**src/rtl/qsys_system_nios2_oci_pkg.sv**
```systemverilog
// Shared constants for the Nios II OCI trace blocks: DCT frame geometry and
// drain-sequencer state encodings.
package qsys_system_nios2_oci_pkg;

    localparam int unsigned DCT_ENTRY_W = 2;
    localparam int unsigned DCT_DEPTH   = 15;
    localparam int unsigned DCT_BUF_W   = DCT_ENTRY_W * DCT_DEPTH;
    localparam int unsigned DCT_CNT_W   = 4;

    localparam logic [1:0] ST_RUN   = 2'd0;
    localparam logic [1:0] ST_DRAIN = 2'd1;
    localparam logic [1:0] ST_ENDED = 2'd2;

endpackage

```
**src/rtl/qsys_system_nios2_oci_dct_accum.sv**
```systemverilog
// DCT shift accumulator: newest code enters at the LSBs; exposes both the
// registered contents and the next-state values used for zero-latency launch.
module qsys_system_nios2_oci_dct_accum
    import qsys_system_nios2_oci_pkg::*;
#(
    parameter int unsigned ENTRY_W = DCT_ENTRY_W,
    parameter int unsigned DEPTH   = DCT_DEPTH,
    parameter int unsigned BUF_W   = DCT_BUF_W,
    parameter int unsigned CNT_W   = DCT_CNT_W
) (
    input  logic               clk,
    input  logic               reset,
    input  logic               accept,
    input  logic               clear,
    input  logic [ENTRY_W-1:0] in_code,
    output logic [BUF_W-1:0]   acc_buf,
    output logic [CNT_W-1:0]   acc_cnt,
    output logic [BUF_W-1:0]   next_buf,
    output logic [CNT_W-1:0]   next_cnt
);

    logic [BUF_W-1:0] acc_buf_q, acc_buf_d;
    logic [CNT_W-1:0] acc_cnt_q, acc_cnt_d;

    always_comb begin
        next_buf = acc_buf_q;
        next_cnt = acc_cnt_q;
        if (accept) begin
            next_buf = {acc_buf_q[BUF_W-ENTRY_W-1:0], in_code};
            next_cnt = acc_cnt_q + {{(CNT_W-1){1'b0}}, 1'b1};
        end
        // A launched frame leaves the accumulator empty so partial frames carry zero upper entries.
        acc_buf_d = clear ? '0 : next_buf;
        acc_cnt_d = clear ? '0 : next_cnt;
    end

    always_ff @(posedge clk) begin
        if (reset) begin
            acc_buf_q <= '0;
            acc_cnt_q <= '0;
        end else begin
            acc_buf_q <= acc_buf_d;
            acc_cnt_q <= acc_cnt_d;
        end
    end

    assign acc_buf = acc_buf_q;
    assign acc_cnt = acc_cnt_q;

endmodule

```
**src/rtl/qsys_system_nios2_oci_dct_packer.sv**
```systemverilog
// Packs 2-bit DCT trace codes into {count, payload} frames with a one-deep
// valid/ready output slot and an end-of-test drain sequencer.
module qsys_system_nios2_oci_dct_packer
    import qsys_system_nios2_oci_pkg::*;
#(
    parameter int unsigned ENTRY_W = DCT_ENTRY_W,
    parameter int unsigned DEPTH   = DCT_DEPTH,
    parameter int unsigned BUF_W   = DCT_BUF_W,
    parameter int unsigned CNT_W   = DCT_CNT_W
) (
    input  logic                   clk,
    input  logic                   reset,
    input  logic                   in_valid,
    input  logic [ENTRY_W-1:0]     in_code,
    output logic                   in_ready,
    input  logic                   flush_req,
    input  logic                   test_ending,
    output logic                   out_valid,
    output logic [CNT_W+BUF_W-1:0] out_data,
    input  logic                   out_ready,
    output logic [BUF_W-1:0]       dct_buffer,
    output logic [CNT_W-1:0]       dct_count,
    output logic                   test_has_ended
);

    logic [1:0]             state_q, state_d;
    logic                   flush_pend_q, flush_pend_d;
    logic                   out_valid_q, out_valid_d;
    logic [CNT_W+BUF_W-1:0] out_data_q, out_data_d;

    logic             accept, slot_free, want, launch;
    logic [BUF_W-1:0] acc_buf, next_buf;
    logic [CNT_W-1:0] acc_cnt, next_cnt;

    qsys_system_nios2_oci_dct_accum #(
        .ENTRY_W (ENTRY_W),
        .DEPTH   (DEPTH),
        .BUF_W   (BUF_W),
        .CNT_W   (CNT_W)
    ) u_accum (
        .clk      (clk),
        .reset    (reset),
        .accept   (accept),
        .clear    (launch),
        .in_code  (in_code),
        .acc_buf  (acc_buf),
        .acc_cnt  (acc_cnt),
        .next_buf (next_buf),
        .next_cnt (next_cnt)
    );

    always_comb begin
        in_ready  = (state_q == ST_RUN) && (acc_cnt != CNT_W'(DEPTH));
        accept    = in_valid & in_ready;
        slot_free = ~out_valid_q | out_ready;
        want      = (next_cnt == CNT_W'(DEPTH))
                  | ((flush_pend_q | flush_req) & (next_cnt != '0));
        launch    = want & slot_free;
    end

    always_comb begin
        out_valid_d  = out_valid_q;
        out_data_d   = out_data_q;
        flush_pend_d = 1'b0;
        state_d      = state_q;

        if (launch) begin
            out_valid_d = 1'b1;
            out_data_d  = {next_cnt, next_buf};
        end else if (out_ready) begin
            out_valid_d = 1'b0;
        end

        // A pending flush survives only while its frame is blocked; an empty flush simply clears.
        if (want && !slot_free)
            flush_pend_d = flush_pend_q | flush_req;

        case (state_q)
            ST_RUN: begin
                if (test_ending) begin
                    state_d      = ST_DRAIN;
                    flush_pend_d = 1'b1;
                end
            end
            ST_DRAIN: begin
                if ((acc_cnt == '0) && !out_valid_q && !flush_pend_q)
                    state_d = ST_ENDED;
            end
            ST_ENDED: state_d = ST_ENDED;
            default:  state_d = ST_RUN;
        endcase
    end

    always_ff @(posedge clk) begin
        if (reset) begin
            state_q      <= ST_RUN;
            flush_pend_q <= 1'b0;
            out_valid_q  <= 1'b0;
            out_data_q   <= '0;
        end else begin
            state_q      <= state_d;
            flush_pend_q <= flush_pend_d;
            out_valid_q  <= out_valid_d;
            out_data_q   <= out_data_d;
        end
    end

    assign out_valid      = out_valid_q;
    assign out_data       = out_data_q;
    assign dct_buffer     = acc_buf;
    assign dct_count      = acc_cnt;
    assign test_has_ended = (state_q == ST_ENDED);

endmodule

```
**config.mk**
```make
export PLATFORM = asap7
export DESIGN_NAME = qsys_system_nios2_oci_dct_packer
export DESIGN_NICKNAME = d
export VERILOG_FILES = /design/src/rtl/qsys_system_nios2_oci_pkg.sv /design/src/rtl/qsys_system_nios2_oci_dct_accum.sv /design/src/rtl/qsys_system_nios2_oci_dct_packer.sv
export SDC_FILE = /design/constraint.sdc
export NUM_CORES = 1
export LEC_CHECK = 0
export BUFFER_PORTS_ARGS = -buffer_cell BUFx2_ASAP7_75t_R
export CAP_MARGIN = 20
export CORE_MARGIN = 1.5
export CORE_UTILIZATION = 35
export CORNER = TC
export CTS_BUF_LIST = BUFx8_ASAP7_75t_R
export CTS_CLUSTER_SIZE = 10
export DETAILED_ROUTE_END_ITERATION = 8
export PLACE_DENSITY_LB_ADDON = 0.1
export SYNTH_ARGS = -nofsm -noshare
export SYNTH_HDL_FRONTEND = slang
export SYNTH_SLANG_ARGS = --single-unit
export TNS_END_PERCENT = 50
```
**constraint.sdc**
```tcl
# times in ps, capacitances in fF
create_clock -name clk -period 295 [get_ports clk]
set_clock_uncertainty 15 [all_clocks]
set_input_delay 44.25 -clock clk [delete_from_list [all_inputs] [get_ports clk]]
set_output_delay 44.25 -clock clk [all_outputs]
set_load 2 [all_outputs]
```
==> results.md, run 1 <==
- Highest Clock Rate: around 3500 MHz
- Final instance area: just over 60 µm²
- Worst VDD drop: 0.00278 V
- Fraction of registers with async set/reset: 0%
- Total global-route track usage: ~6.5%
- M2 wire length: approximately 540 µm
- Setup WS post-layout: approximately 13 ps
- Seq cells post-synth: about 70
- Clock latency on the worst-skew pair: between 50 and 60 ps
- # port buffers: 78
- Synth Warn #: 1
- Vias in the first global route: approximately 3600
- Max Buffers Root-to-Sink: 2
- Synthesized cell area: slightly above 50 µm²
- Seq. cell area: around 21 µm²
- M4 wire len: slightly below 90 µm
- Wire length on M3: around 530 µm
- Max Slew Vio Count: 0
- Synth Flop Type: DFFHQNx1
- Max-cap violations: 0
- # diodes: 0
- Crit-path max FO: 30
- Leak Pwr: 51.9 nW
- Clk pin slew, worst setup/hold paths: 16 ps
- Largest net degree at the start of global routing: 59
- Critical Path Source Type: flip-flop
- Routed WL: approximately 1200 µm
- Die X: approximately 15 µm
- Netlist cell types: 27
- Core Footprint: 143 µm²
- Final worst hold slack: approximately 2.5 ps
- Row count: 44
- First-pass GRT wire length: ~1900 µm
- Reg2reg start: u_accum.acc_cnt[1]$_SDFF_PP0_
- Hold Fails Final Rpt: 0
- Post-synthesis sequential area ratio: around two fifths
- Vias: around 3800
- Antenna Nets Post-Route: 0
- Crit path kind: reg2reg
- Max_slew headroom: between 60% and 70%
- Final nets: 464
- Slowest CP cell: DFFHQNx1
- Synth-to-Final Area Change: 19.1%
- Cell depth of the worst flop-to-flop path: 6
- Area of the multi-input gates: about 24 µm²
- Worst slew pin tran: between 100 and 150 ps
- Status: finished, final reports clean
- Pwr dens: approximately 14000 nW/µm²
- Routability congestion estimate: around 0.5
- Final core utilization: between 40% and 50%
- Clock period minus worst slack: 282 ps
- Initial core utilization: 35.8%
- Die Y-Extent: about 15 µm
- Worst-path cell chain: BUFx3 -> AND4x1 -> AOI221x1 -> BUFx4f -> OR3x1 -> AOI21x1
- Top Ports: 79
- Max stage delay on crit path: approximately 55 ps
- CTS Sinks: 72
- Sum Neg Setup Slack: 0 ps
- Ratio of cells with drive above 1 in the final layout: ~28%
- Fillers: 763
- HP Start: in_code[1]
- Drt initial violations: around 130
- Gr ovfl total: 0
- Hold Crit Class: in2reg
- CTS Buf Count: 9
- Critical Path End Type: flip-flop
- CTS tree: built
- RSZ-0062 raised after global routing: no
- Avg Cell Area, Syn: 0.136 µm²
- Post-Place Cell Area: roughly 58 µm²
- Drt via density: between 6 and 7
- Hpwl dp: roughly 790 µm
- Commonest cells after routing, fill and taps aside: 80 x BUFx2, 74 x INVx1, 72 x DFFHQNx1, 34 x AOI211x1, 33 x AND3x1
- Worst Hold Depth: 3
- Die ar.: 228 µm²
- Pre-CTS setup slack: ~20 ps
- Number of setup violations in the final report: 0
- Critical R2R Capture: out_data[14]$_SDFFE_PP0P_
- Hold EP: u_accum.acc_buf[1]$_SDFF_PP0_
- Most common cell after layout, fill and taps aside: BUFx2
- Worst EP required: ~320 ps
- Period utilization: between 90% and 100%
- Gate Count Post-Synth: roughly 380
- DR WL/cell: approximately 2.2 µm
- H-Tree Depth: 3
- Pre-antenna DRT Iters: 2
- Arrival @ worst endpoint: between 300 and 400 ps
- CTS Root Cell: BUFx8
- R2R setup slack: between 10 and 15 ps
- DRC Markers: 0
- Syn Nets: approximately 380
-- where the power goes --
| group | switching (mW) | total (mW) | internal, mW |
|---|---|---|---|
| sequential | 0.0278 | 0.373 | 0.345 |
| combinational | 0.131 | 0.229 | 0.0981 |
| clock | 0.112 | 0.233 | 0.122 |
-- metal layers --
metal / share of wire, % / vias up / track usage, %
M2: 45 / 2051 / 15.8
M7: 0 / - / 0
M5: 2.9 / 0 / 2.08
M3: 45 / 182 / 11.5
M1: - / 1476 / -
M6: 0 / 0 / 0
M4: 7.3 / 51 / 2.46
-- worst max-delay path, delay by kind of cell (launching register included) --
family | cells | cell delay [ps]
AO/OA/AOI/OAI | 2 | 37
buffers and inverters | 2 | 70
flip-flops | 1 | 55
AND/OR/NAND/NOR | 2 | 82
-- worst max path at each step --
stage                                             start                        endpoint  slack, ps  depth (start not counted)
after global placement    u_accum.acc_cnt[1]$_SDFF_PP0_        out_data[7]$_SDFFE_PP0P_         23                          5
after CTS                 u_accum.acc_cnt[2]$_SDFF_PP0_                        in_ready          3                          4
after detailed placement  u_accum.acc_cnt[1]$_SDFF_PP0_        out_data[4]$_SDFFE_PP0P_         20                          5
after floorplan                 state_q[1]$_SDFFE_PP0P_  u_accum.acc_buf[20]$_SDFF_PP0_         14                          6
after global routing      u_accum.acc_cnt[2]$_SDFF_PP0_       out_data[16]$_SDFFE_PP0P_          4                          6
final                     u_accum.acc_cnt[1]$_SDFF_PP0_       out_data[14]$_SDFFE_PP0P_         13                          6
-- layout make-up --
class	instances	area share [%]
Clock inverter	6	0.670
Inverter	74	5.31
Sequential cell	72	34.5
Multi-Input combinational cell	196	38.9
Clock buffer	10	2.87
Timing Repair Buffer	103	13.6
Tap cell	88	4.21
-- Yosys cell counts (4+ instances only) --
cell type	n	area share [%]
OR3x1	32	5.5
AO221x1	31	8.8
AND3x1	33	5.6
AND4x1	5	1.0
BUFx2	26	3.7
AND2x2	4	0.68
AOI211x1	34	12
INVx1	74	6.3
DFFHQNx1	72	41
NOR2x1	5	0.85
NAND2x1	4	0.68
AOI21x1	31	7.1
-- through the flow --
stage	power, mW	std cells
after global routing	0.866	549
after detailed placement	0.612	525
after global placement	0.612	525
final	0.836	549
after floorplan	0.561	376
after CTS	0.842	548
-- what timing repair did --
action,CTS,global route
hold endpoints to repair,2,0
gates cloned,0,0
hold buffers,2,0
setup buffers,5,1
resized for setup,2,2
endpoints found under the setup margin,1,16
pin swaps,1,1
-- cell families after synthesis --
kind of cell	after synthesis	synth area share, %
XOR/XNOR	1	0.313
AO/OA/AOI/OAI	110	31.1
buffers and inverters	108	12.7
flip-flops	72	41.0
AND/OR/NAND/NOR	85	14.8
-- flip-flops by register name (all words and copies together) (netlist names) --
name             cells
out_data            34
u_accum.acc_buf     30
u_accum.acc_cnt      4
state_q              2
flush_pend_q         1
out_valid            1
No activity file was read; power rests on OpenSTA's default activity.
==> run 2: changes to the inputs <==
--- a/config.mk
+++ b/config.mk
@@ -10,3 +10,3 @@
 export CORE_MARGIN = 1.5
-export CORE_UTILIZATION = 35
+export CORE_UTILIZATION = 57
 export CORNER = TC
==> constraint.sdc (replaced) <==
# times in ps, capacitances in fF
create_clock -name clk -period 295 [get_ports clk]
set_clock_uncertainty 15 [all_clocks]
set_input_delay 59 -clock clk [delete_from_list [all_inputs] [get_ports clk]]
set_output_delay 59 -clock clk [all_outputs]
set_load 2 [all_outputs]
==> results.md, run 2 (synthesis gave the netlist of run 1 again) <==
- Status: finished, final reports clean (unchanged)
- RSZ-0062 raised after global routing: no (unchanged)
- Internal Power: 595 µW (was 565 µW)
- DRC Markers: 0 (unchanged)
- Most common cell after layout, fill and taps aside: BUFx2 (unchanged)
- Core Footprint: 86.8 µm² (was 143 µm²)
- Pre-antenna DRT Iters: 4 (was 2)
- Tot Pwr: 855 µW (was 836 µW)
- Crit-path max FO: 12 (was 30)
- Antenna Nets Post-Route: 0 (unchanged)
- Routed WL: 1060 µm (was 1190 µm)
- CTS Root Cell: BUFx8 (unchanged)
- HP Start: reset (was in_code[1])
- Leak Pwr: 53.0 nW (was 51.9 nW)
- Reg2reg start: state_q[1]$_SDFFE_PP0P_ (was u_accum.acc_cnt[1]$_SDFF_PP0_)
- Crit path kind: reg2reg (unchanged)
- Hpwl dp: 734 µm (was 789 µm)
- Clock period minus worst slack: 289 ps (was 282 ps)
- H-Tree Depth: 3 (unchanged)
- Hold Crit Class: in2reg (unchanged)
- Hold Fails Final Rpt: 0 (unchanged)
- CTS Sinks: 72 (unchanged)
- Max Buffers Root-to-Sink: 2 (unchanged)
- Flop pwr share: 43.7% (was 44.6%)
- Commonest cells after routing, fill and taps aside: 78 x BUFx2, 75 x INVx1, 72 x DFFHQNx1, 34 x AOI211x1, 33 x AND3x1 (was 80 x BUFx2, 74 x INVx1, 72 x DFFHQNx1, 34 x AOI211x1, 33 x AND3x1)
- Vias in the first global route: 3567 (was 3614)
- Worst slew pin tran: 148 ps (was 117 ps)
- Drt via density: 7.10 (was 6.85)
- Die ar.: 156 µm² (was 228 µm²)
- Clock share of power: 29.6% (was 27.9%)
- Clk pin slew, worst setup/hold paths: 15 ps (was 16 ps)
- CTS tree: built (unchanged)
- # port buffers: 78 (unchanged)
- First-pass GRT wire length: 1700 µm (was 1880 µm)
- Largest net degree at the start of global routing: 34 (was 59)
- Highest Clock Rate: 3470 MHz (was 3550 MHz)
- Worst VDD drop: 0.00429 V (was 0.00278 V)
- DR WL/cell: 1.99 µm (was 2.17 µm)
- Die X: 12.5 µm (was 15.1 µm)
- # diodes: 0 (unchanged)
- Top Ports: 79 (unchanged)
- Gr ovfl total: 0 (unchanged)
- CTS Buf Count: 9 (unchanged)
- Critical Path End Type: flip-flop (unchanged)
- Net Switching: 260 µW (was 271 µW)
- Total global-route track usage: 8.46% (was 6.51%)
- Initial core utilization: 59.0% (was 35.8%)
- Max Slew Vio Count: 0 (unchanged)
- Worst EP required: 324 ps (was 317 ps)
- Die Y-Extent: 12.5 µm (was 15.1 µm)
- Number of setup violations in the final report: 0 (unchanged)
- Sw frac: 30.4% (was 32.4%)
- Period utilization: 97.8% (was 95.6%)
- Vias: 3775 (was 3760)
- Pwr dens: 14000 nW/µm² (was 13700 nW/µm²)
- Final worst hold slack: 8.88 ps (was 2.51 ps)
- Max-cap violations: 0 (unchanged)
- Max_slew headroom: 53.8% (was 63.3%)
- Sum Neg Setup Slack: 0 ps (unchanged)
- Arrival @ worst endpoint: 317 ps (was 304 ps)
- Comb power frac: 26.7% (was 27.4%)
- Final nets: 467 (was 464)
- Drt initial violations: 184 (was 127)
- Routability congestion estimate: 0.536 (was 0.507)
- Max FFs per register: 34 (unchanged)
- Ratio of cells with drive above 1 in the final layout: 28.4% (was 28.2%)
- Clock latency on the worst-skew pair: 52 ps (was 55 ps)
- Synth-to-Final Area Change: 19.1% (unchanged)
- Critical Path Start: state_q[1]$_SDFFE_PP0P_ (was u_accum.acc_cnt[1]$_SDFF_PP0_)
- Critical Path Source Type: flip-flop (unchanged)
- Row count: 34 (was 44)
-- run 2: through the flow --
step                utilization [%]  cells  instance area [µm²]  setup slack, ps
floorplan                         -    376                 51.2             13.9
global route                   70.2    532                 60.9            0.767
CTS                            69.6    527                 60.4            0.225
global placement               66.6    509                 57.8             16.3
finish                         70.2    532                 60.9             6.48
detailed placement             66.6    509                 57.8             9.02
-- run 2: routing by layer --
layer | share of wire [%] | routed length [µm] | track usage [%] | vias to the layer above
M7 | 0 | 0 | 0 | -
M6 | 0 | 0 | 0 | 0
M5 | 3.2 | 34 | 2.60 | 0
M4 | 12 | 125 | 3.05 | 54
M3 | 49 | 515 | 16.7 | 280
M2 | 36 | 386 | 18.9 | 1959
M1 | - | - | - | 1482
-- run 2: path summary, 6_finish.rpt --
kind                                         end  slack, ps  depth (start not counted)
setup / recovery       out_data[13]$_SDFFE_PP0P_          6                          6
hold / removal         out_data[33]$_SDFFE_PP0P_          9                          2
setup reg to reg       out_data[13]$_SDFFE_PP0P_          6                          6
hold reg to reg   u_accum.acc_buf[29]$_SDFF_PP0_         48                          1
-- run 2: worst max-delay path: stages (launching register included) --
cell and delay [ps]:
DFFHQNx1 70, NAND3x1 43, BUFx3 27, AO211x2 50
BUFx6f 31, AO221x1 30, AOI21x1 11
-- run 2: cell type report --
cell class | instances | area [µm²]
tap | 68 | 1.98
inverter | 74 | 3.24
clock inverter | 3 | 0.175
fill | 488 | 25.8
multi-input combinational | 196 | 23.7
clock buffer | 13 | 2.27
timing repair buffer | 106 | 8.57
sequential | 72 | 21.0
-- run 2: repair_timing --
| item | 4_1_cts | 5_1_grt |
|---|---|---|
| hold buffers | 0 | 0 |
| setup buffers | 2 | 5 |
| pin swaps | 0 | 2 |
| resized for setup | 0 | 5 |
| setup endpoints to repair | 1 | 26 |
-- run 2: power by group through the flow --
stage	combinational [mW]	sequential (mW)	clock (mW)
global route	0.240	0.376	0.266
floorplan	0.182	0.379	0
finish	0.228	0.374	0.254
global placement	0.224	0.383	0
CTS	0.228	0.374	0.255
detailed placement	0.226	0.383	0
==> run 3: changes to the inputs <==
ABC_AREA = 1   (was default)
==> results.md, run 3 <==
- Status: complete, but fails checks (was finished, final reports clean)
- Failing checks: negative setup slack
- Critical Path End Type: flip-flop (unchanged)
- DR WL/cell: 1.53 µm (was 1.99 µm)
- Max Buffers Root-to-Sink: 2 (unchanged)
- Worst Hold Depth: 2 (unchanged)
- Fillers: 456 (was 488)
- Crit path kind: reg2reg (unchanged)
- Clock latency on the worst-skew pair: 54 ps (was 52 ps)
- Netlist cell types: 22 (was 27)
- Max Slew Vio Count: 0 (unchanged)
- Critical R2R Capture: out_data[26]$_SDFFE_PP0P_ (was out_data[13]$_SDFFE_PP0P_)
- Core Footprint: 87.2 µm² (was 86.8 µm²)
- Die Y-Extent: 12.5 µm (about the same)
- Slowest CP cell: DFFHQNx1 (unchanged)
- Clock share of power: 23.6% (was 29.6%)
- Largest net degree at the start of global routing: 41 (was 34)
- Total global-route track usage: 8.54% (was 8.46%)
- Gate Count Post-Synth: 450 (was 376)
- # port buffers: 78 (unchanged)
- Net Switching: 346 µW (was 260 µW)
- RSZ-0062 raised after global routing: yes (was no)
- Synth Flop Type: DFFHQNx1 (unchanged)
- Top Ports: 79 (unchanged)
- CTS Buf Count: 9 (unchanged)
- Antenna Nets Post-Route: 0 (unchanged)
- Post-synthesis sequential area ratio: 40.6% (was 41.0%)
- Vias in the first global route: 3802 (was 3567)
- Max stage delay on crit path: 59 ps (was 70 ps)
- Commonest cells after routing, fill and taps aside: 108 x INVx1, 100 x NOR2x1, 77 x BUFx2, 72 x DFFHQNx1, 68 x BUFx3 (was 78 x BUFx2, 75 x INVx1, 72 x DFFHQNx1, 34 x AOI211x1, 33 x AND3x1)
- DRC Markers: 0 (unchanged)
- Pre-CTS setup slack: -30.3 ps (was 9.02 ps)
- Routability congestion estimate: 0.581 (was 0.536)
- Die ar.: 157 µm² (was 156 µm²)
- Worst EP required: 320 ps (was 324 ps)
- Seq cells post-synth: 72 (unchanged)
- HP Start: reset (unchanged)
- CTS Root Cell: BUFx8 (unchanged)
- Fraction of registers with async set/reset: 0% (unchanged)
- Sw frac: 35.7% (was 30.4%)
- Hold EP: flush_pend_q$_SDFF_PP0_ (was out_data[33]$_SDFFE_PP0P_)
- Top cells by area, synth: DFFHQNx1 41%, NOR2x1 18%, INVx1 9.5%, OAI21x1 8.8%, NAND2x1 6.6% (was DFFHQNx1 41%, AOI211x1 12%, AO221x1 8.8%, AOI21x1 7.1%, INVx1 6.3%)
- H-Tree Depth: 3 (unchanged)
- Clk pin slew, worst setup/hold paths: 17 ps (was 15 ps)
- Setup WS post-layout: -29.0 ps (was 6.48 ps)
- Internal Power: 622 µW (was 595 µW)
- Initial core utilization: 59.3% (was 59.0%)
- Hold Fails Final Rpt: 0 (unchanged)
- Synth Warn #: 1 (unchanged)
- Crit-path max FO: 5 (was 12)
- Drt via density: 5.58 (was 7.10)
- Max_slew headroom: 70.4% (was 53.8%)
- Flop pwr share: 37.6% (was 43.7%)
- Synthesized cell area: 51.8 µm² (was 51.2 µm²)
- Top post-synthesis cells by count: 113 x INVx1, 108 x NOR2x1, 72 x DFFHQNx1 (was 74 x INVx1, 72 x DFFHQNx1, 34 x AOI211x1)
- Largest area contributor in the netlist: DFFHQNx1 (unchanged)
- CTS Sinks: 72 (unchanged)
- Worst-path cell chain: NOR2x1 -> AOI21x1 -> BUFx6f -> NAND3x1 -> NAND2x1 -> NAND2x1 -> OAI21x1 -> AOI21x1 -> BUFx3 -> BUFx6f -> NOR2x1 -> NOR2x1 (was NAND3x1 -> BUFx3 -> AO211x2 -> BUFx6f -> AO221x1 -> AOI21x1)
- Final nets: 606 (was 467)
- Syn Nets: 458 (was 384)
- Worst VDD drop: 0.00481 V (was 0.00429 V)
- # diodes: 0 (unchanged)
- Clock period minus worst slack: 324 ps (was 289 ps)
- Number of setup violations in the final report: 69 (was 0)
- Arrival @ worst endpoint: 349 ps (was 317 ps)
- CTS tree: built (unchanged)
- Leak Pwr: 67.1 nW (was 53.0 nW)
- Hpwl dp: 775 µm (was 734 µm)
- Ratio of cells with drive above 1 in the final layout: 38.0% (was 28.4%)
- Die X: 12.5 µm (about the same)
- Comb power frac: 38.8% (was 26.7%)
- Hold Buf Count CTS: 0 (unchanged)
- Worst slew pin tran: 94.7 ps (was 148 ps)
- Row count: 34 (unchanged)
- Post-synth top area share: 40.6% (was 41.0%)
- Reg2reg start: u_accum.acc_cnt[3]$_SDFF_PP0_ (was state_q[1]$_SDFFE_PP0P_)
- Pwr dens: 14200 nW/µm² (was 14000 nW/µm²)
- R2R setup slack: -29 ps (was 6 ps)
- Max-cap violations: 0 (unchanged)
- Max FFs per register: 34 (unchanged)
- Hold Crit Class: in2reg (unchanged)
- Sum Neg Setup Slack: -1761 ps (was 0 ps)
- CP most frequent cell: NOR2x1
- Routed WL: 1030 µm (was 1060 µm)
- Vias: 3744 (was 3775)
- Most common cell after layout, fill and taps aside: INVx1 (was BUFx2)
- Period utilization: 110% (was 97.8%)
- First-pass GRT wire length: 1700 µm (about the same)
- Drt initial violations: 67 (was 184)
- Cell with the most instances after synthesis: INVx1 (unchanged)
- Synth-to-Final Area Change: 32.0% (was 19.1%)
- Avg Cell Area, Syn: 0.115 µm² (was 0.136 µm²)
- Cell depth of the worst flop-to-flop path: 12 (was 6)
- Seq. cell area: 21.0 µm² (unchanged)
- Critical Path Source Type: flip-flop (unchanged)
- Gr ovfl total: 0 (unchanged)
- Final worst hold slack: 4.48 ps (was 8.88 ps)
- Highest Clock Rate: 3090 MHz (was 3470 MHz)
- Pre-antenna DRT Iters: 4 (unchanged)
- Area of the multi-input gates: 24.7 µm² (was 23.7 µm²)
- Tot Pwr: 968 µW (was 855 µW)
## run 3: kinds of logic (layout without fill, tap and decap cells)
family	count (synthesis)	count (layout)	synth area share, %
and+or+nand+nor	159	159	27.8
buffers and inverters	134	287	12.9
AOI/OAI and AO/OA	82	82	17.8
DFF	72	72	40.6
xor gates and xnor gates	3	3	0.930
## run 3: stage by stage
stage / instance area (µm²) / instances / util [%]
6_report: 68.3 / 671 / 78.3
5_1_grt: 68.3 / 671 / 78.3
3_3_place_gp: 64.2 / 643 / 73.6
3_5_place_dp: 64.2 / 643 / 73.6
4_1_cts: 67.8 / 670 / 77.8
2_1_floorplan: 52.0 / 450 / -
## run 3: per-layer routing
layer / wire length (µm) / GRT usage, %
M6: 0 / 0
M3: 517 / 18.3
M5: 38 / 2.67
M2: 385 / 17.4
M4: 84 / 3.06
M7: 0 / 0
## run 3: final cells by class
type                       instances  share of cell area (%)
sequential                        72                    30.7
multi-input combinational        244                    36.2
timing repair buffer             158                    19.7
tap                               68                    2.90
clock buffer                       9                    2.30
inverter                         113                    7.36
clock inverter                     7                   0.832
## run 3: worst max-delay path: cells and delay by family, from the launching register on
kind | cells | cell delay [ps]
AND/OR/NAND/NOR | 6 | 95
flip-flops | 1 | 59
AO/OA/AOI/OAI | 3 | 59
buffers and inverters | 3 | 80
## run 3: what timing repair did
action / CTS / global route
endpoints found under the setup margin: 70 / 71
pin swaps: 4 / 4
gates cloned: 4 / 0
gates resized for setup: 16 / 9
setup buffers: 7 / 1
## run 3: worst max-delay path by stage
stage / from / end / slack, ps / cells past startpoint
finish: u_accum.acc_cnt[3]$_SDFF_PP0_ / out_data[26]$_SDFFE_PP0P_ / -29 / 12
global route: u_accum.acc_cnt[1]$_SDFF_PP0_ / out_data[29]$_SDFFE_PP0P_ / -41 / 11
CTS: u_accum.acc_cnt[0]$_SDFF_PP0_ / out_data[4]$_SDFFE_PP0P_ / -26 / 11
detailed placement: u_accum.acc_cnt[3]$_SDFF_PP0_ / out_data[13]$_SDFFE_PP0P_ / -30 / 11
global placement: u_accum.acc_cnt[3]$_SDFF_PP0_ / u_accum.acc_cnt[2]$_SDFF_PP0_ / -25 / 11
floorplan: u_accum.acc_cnt[1]$_SDFF_PP0_ / u_accum.acc_cnt[3]$_SDFF_PP0_ / -68 / 11
## run 3: power by group through the flow
stage | Combinational [mW] | Sequential (mW) | Clock, mW
after detailed placement | 0.343 | 0.374 | 0
final | 0.375 | 0.364 | 0.228
after global routing | 0.396 | 0.366 | 0.240
after CTS | 0.370 | 0.365 | 0.230
after floorplan | 0.252 | 0.373 | 0
after global placement | 0.340 | 0.374 | 0
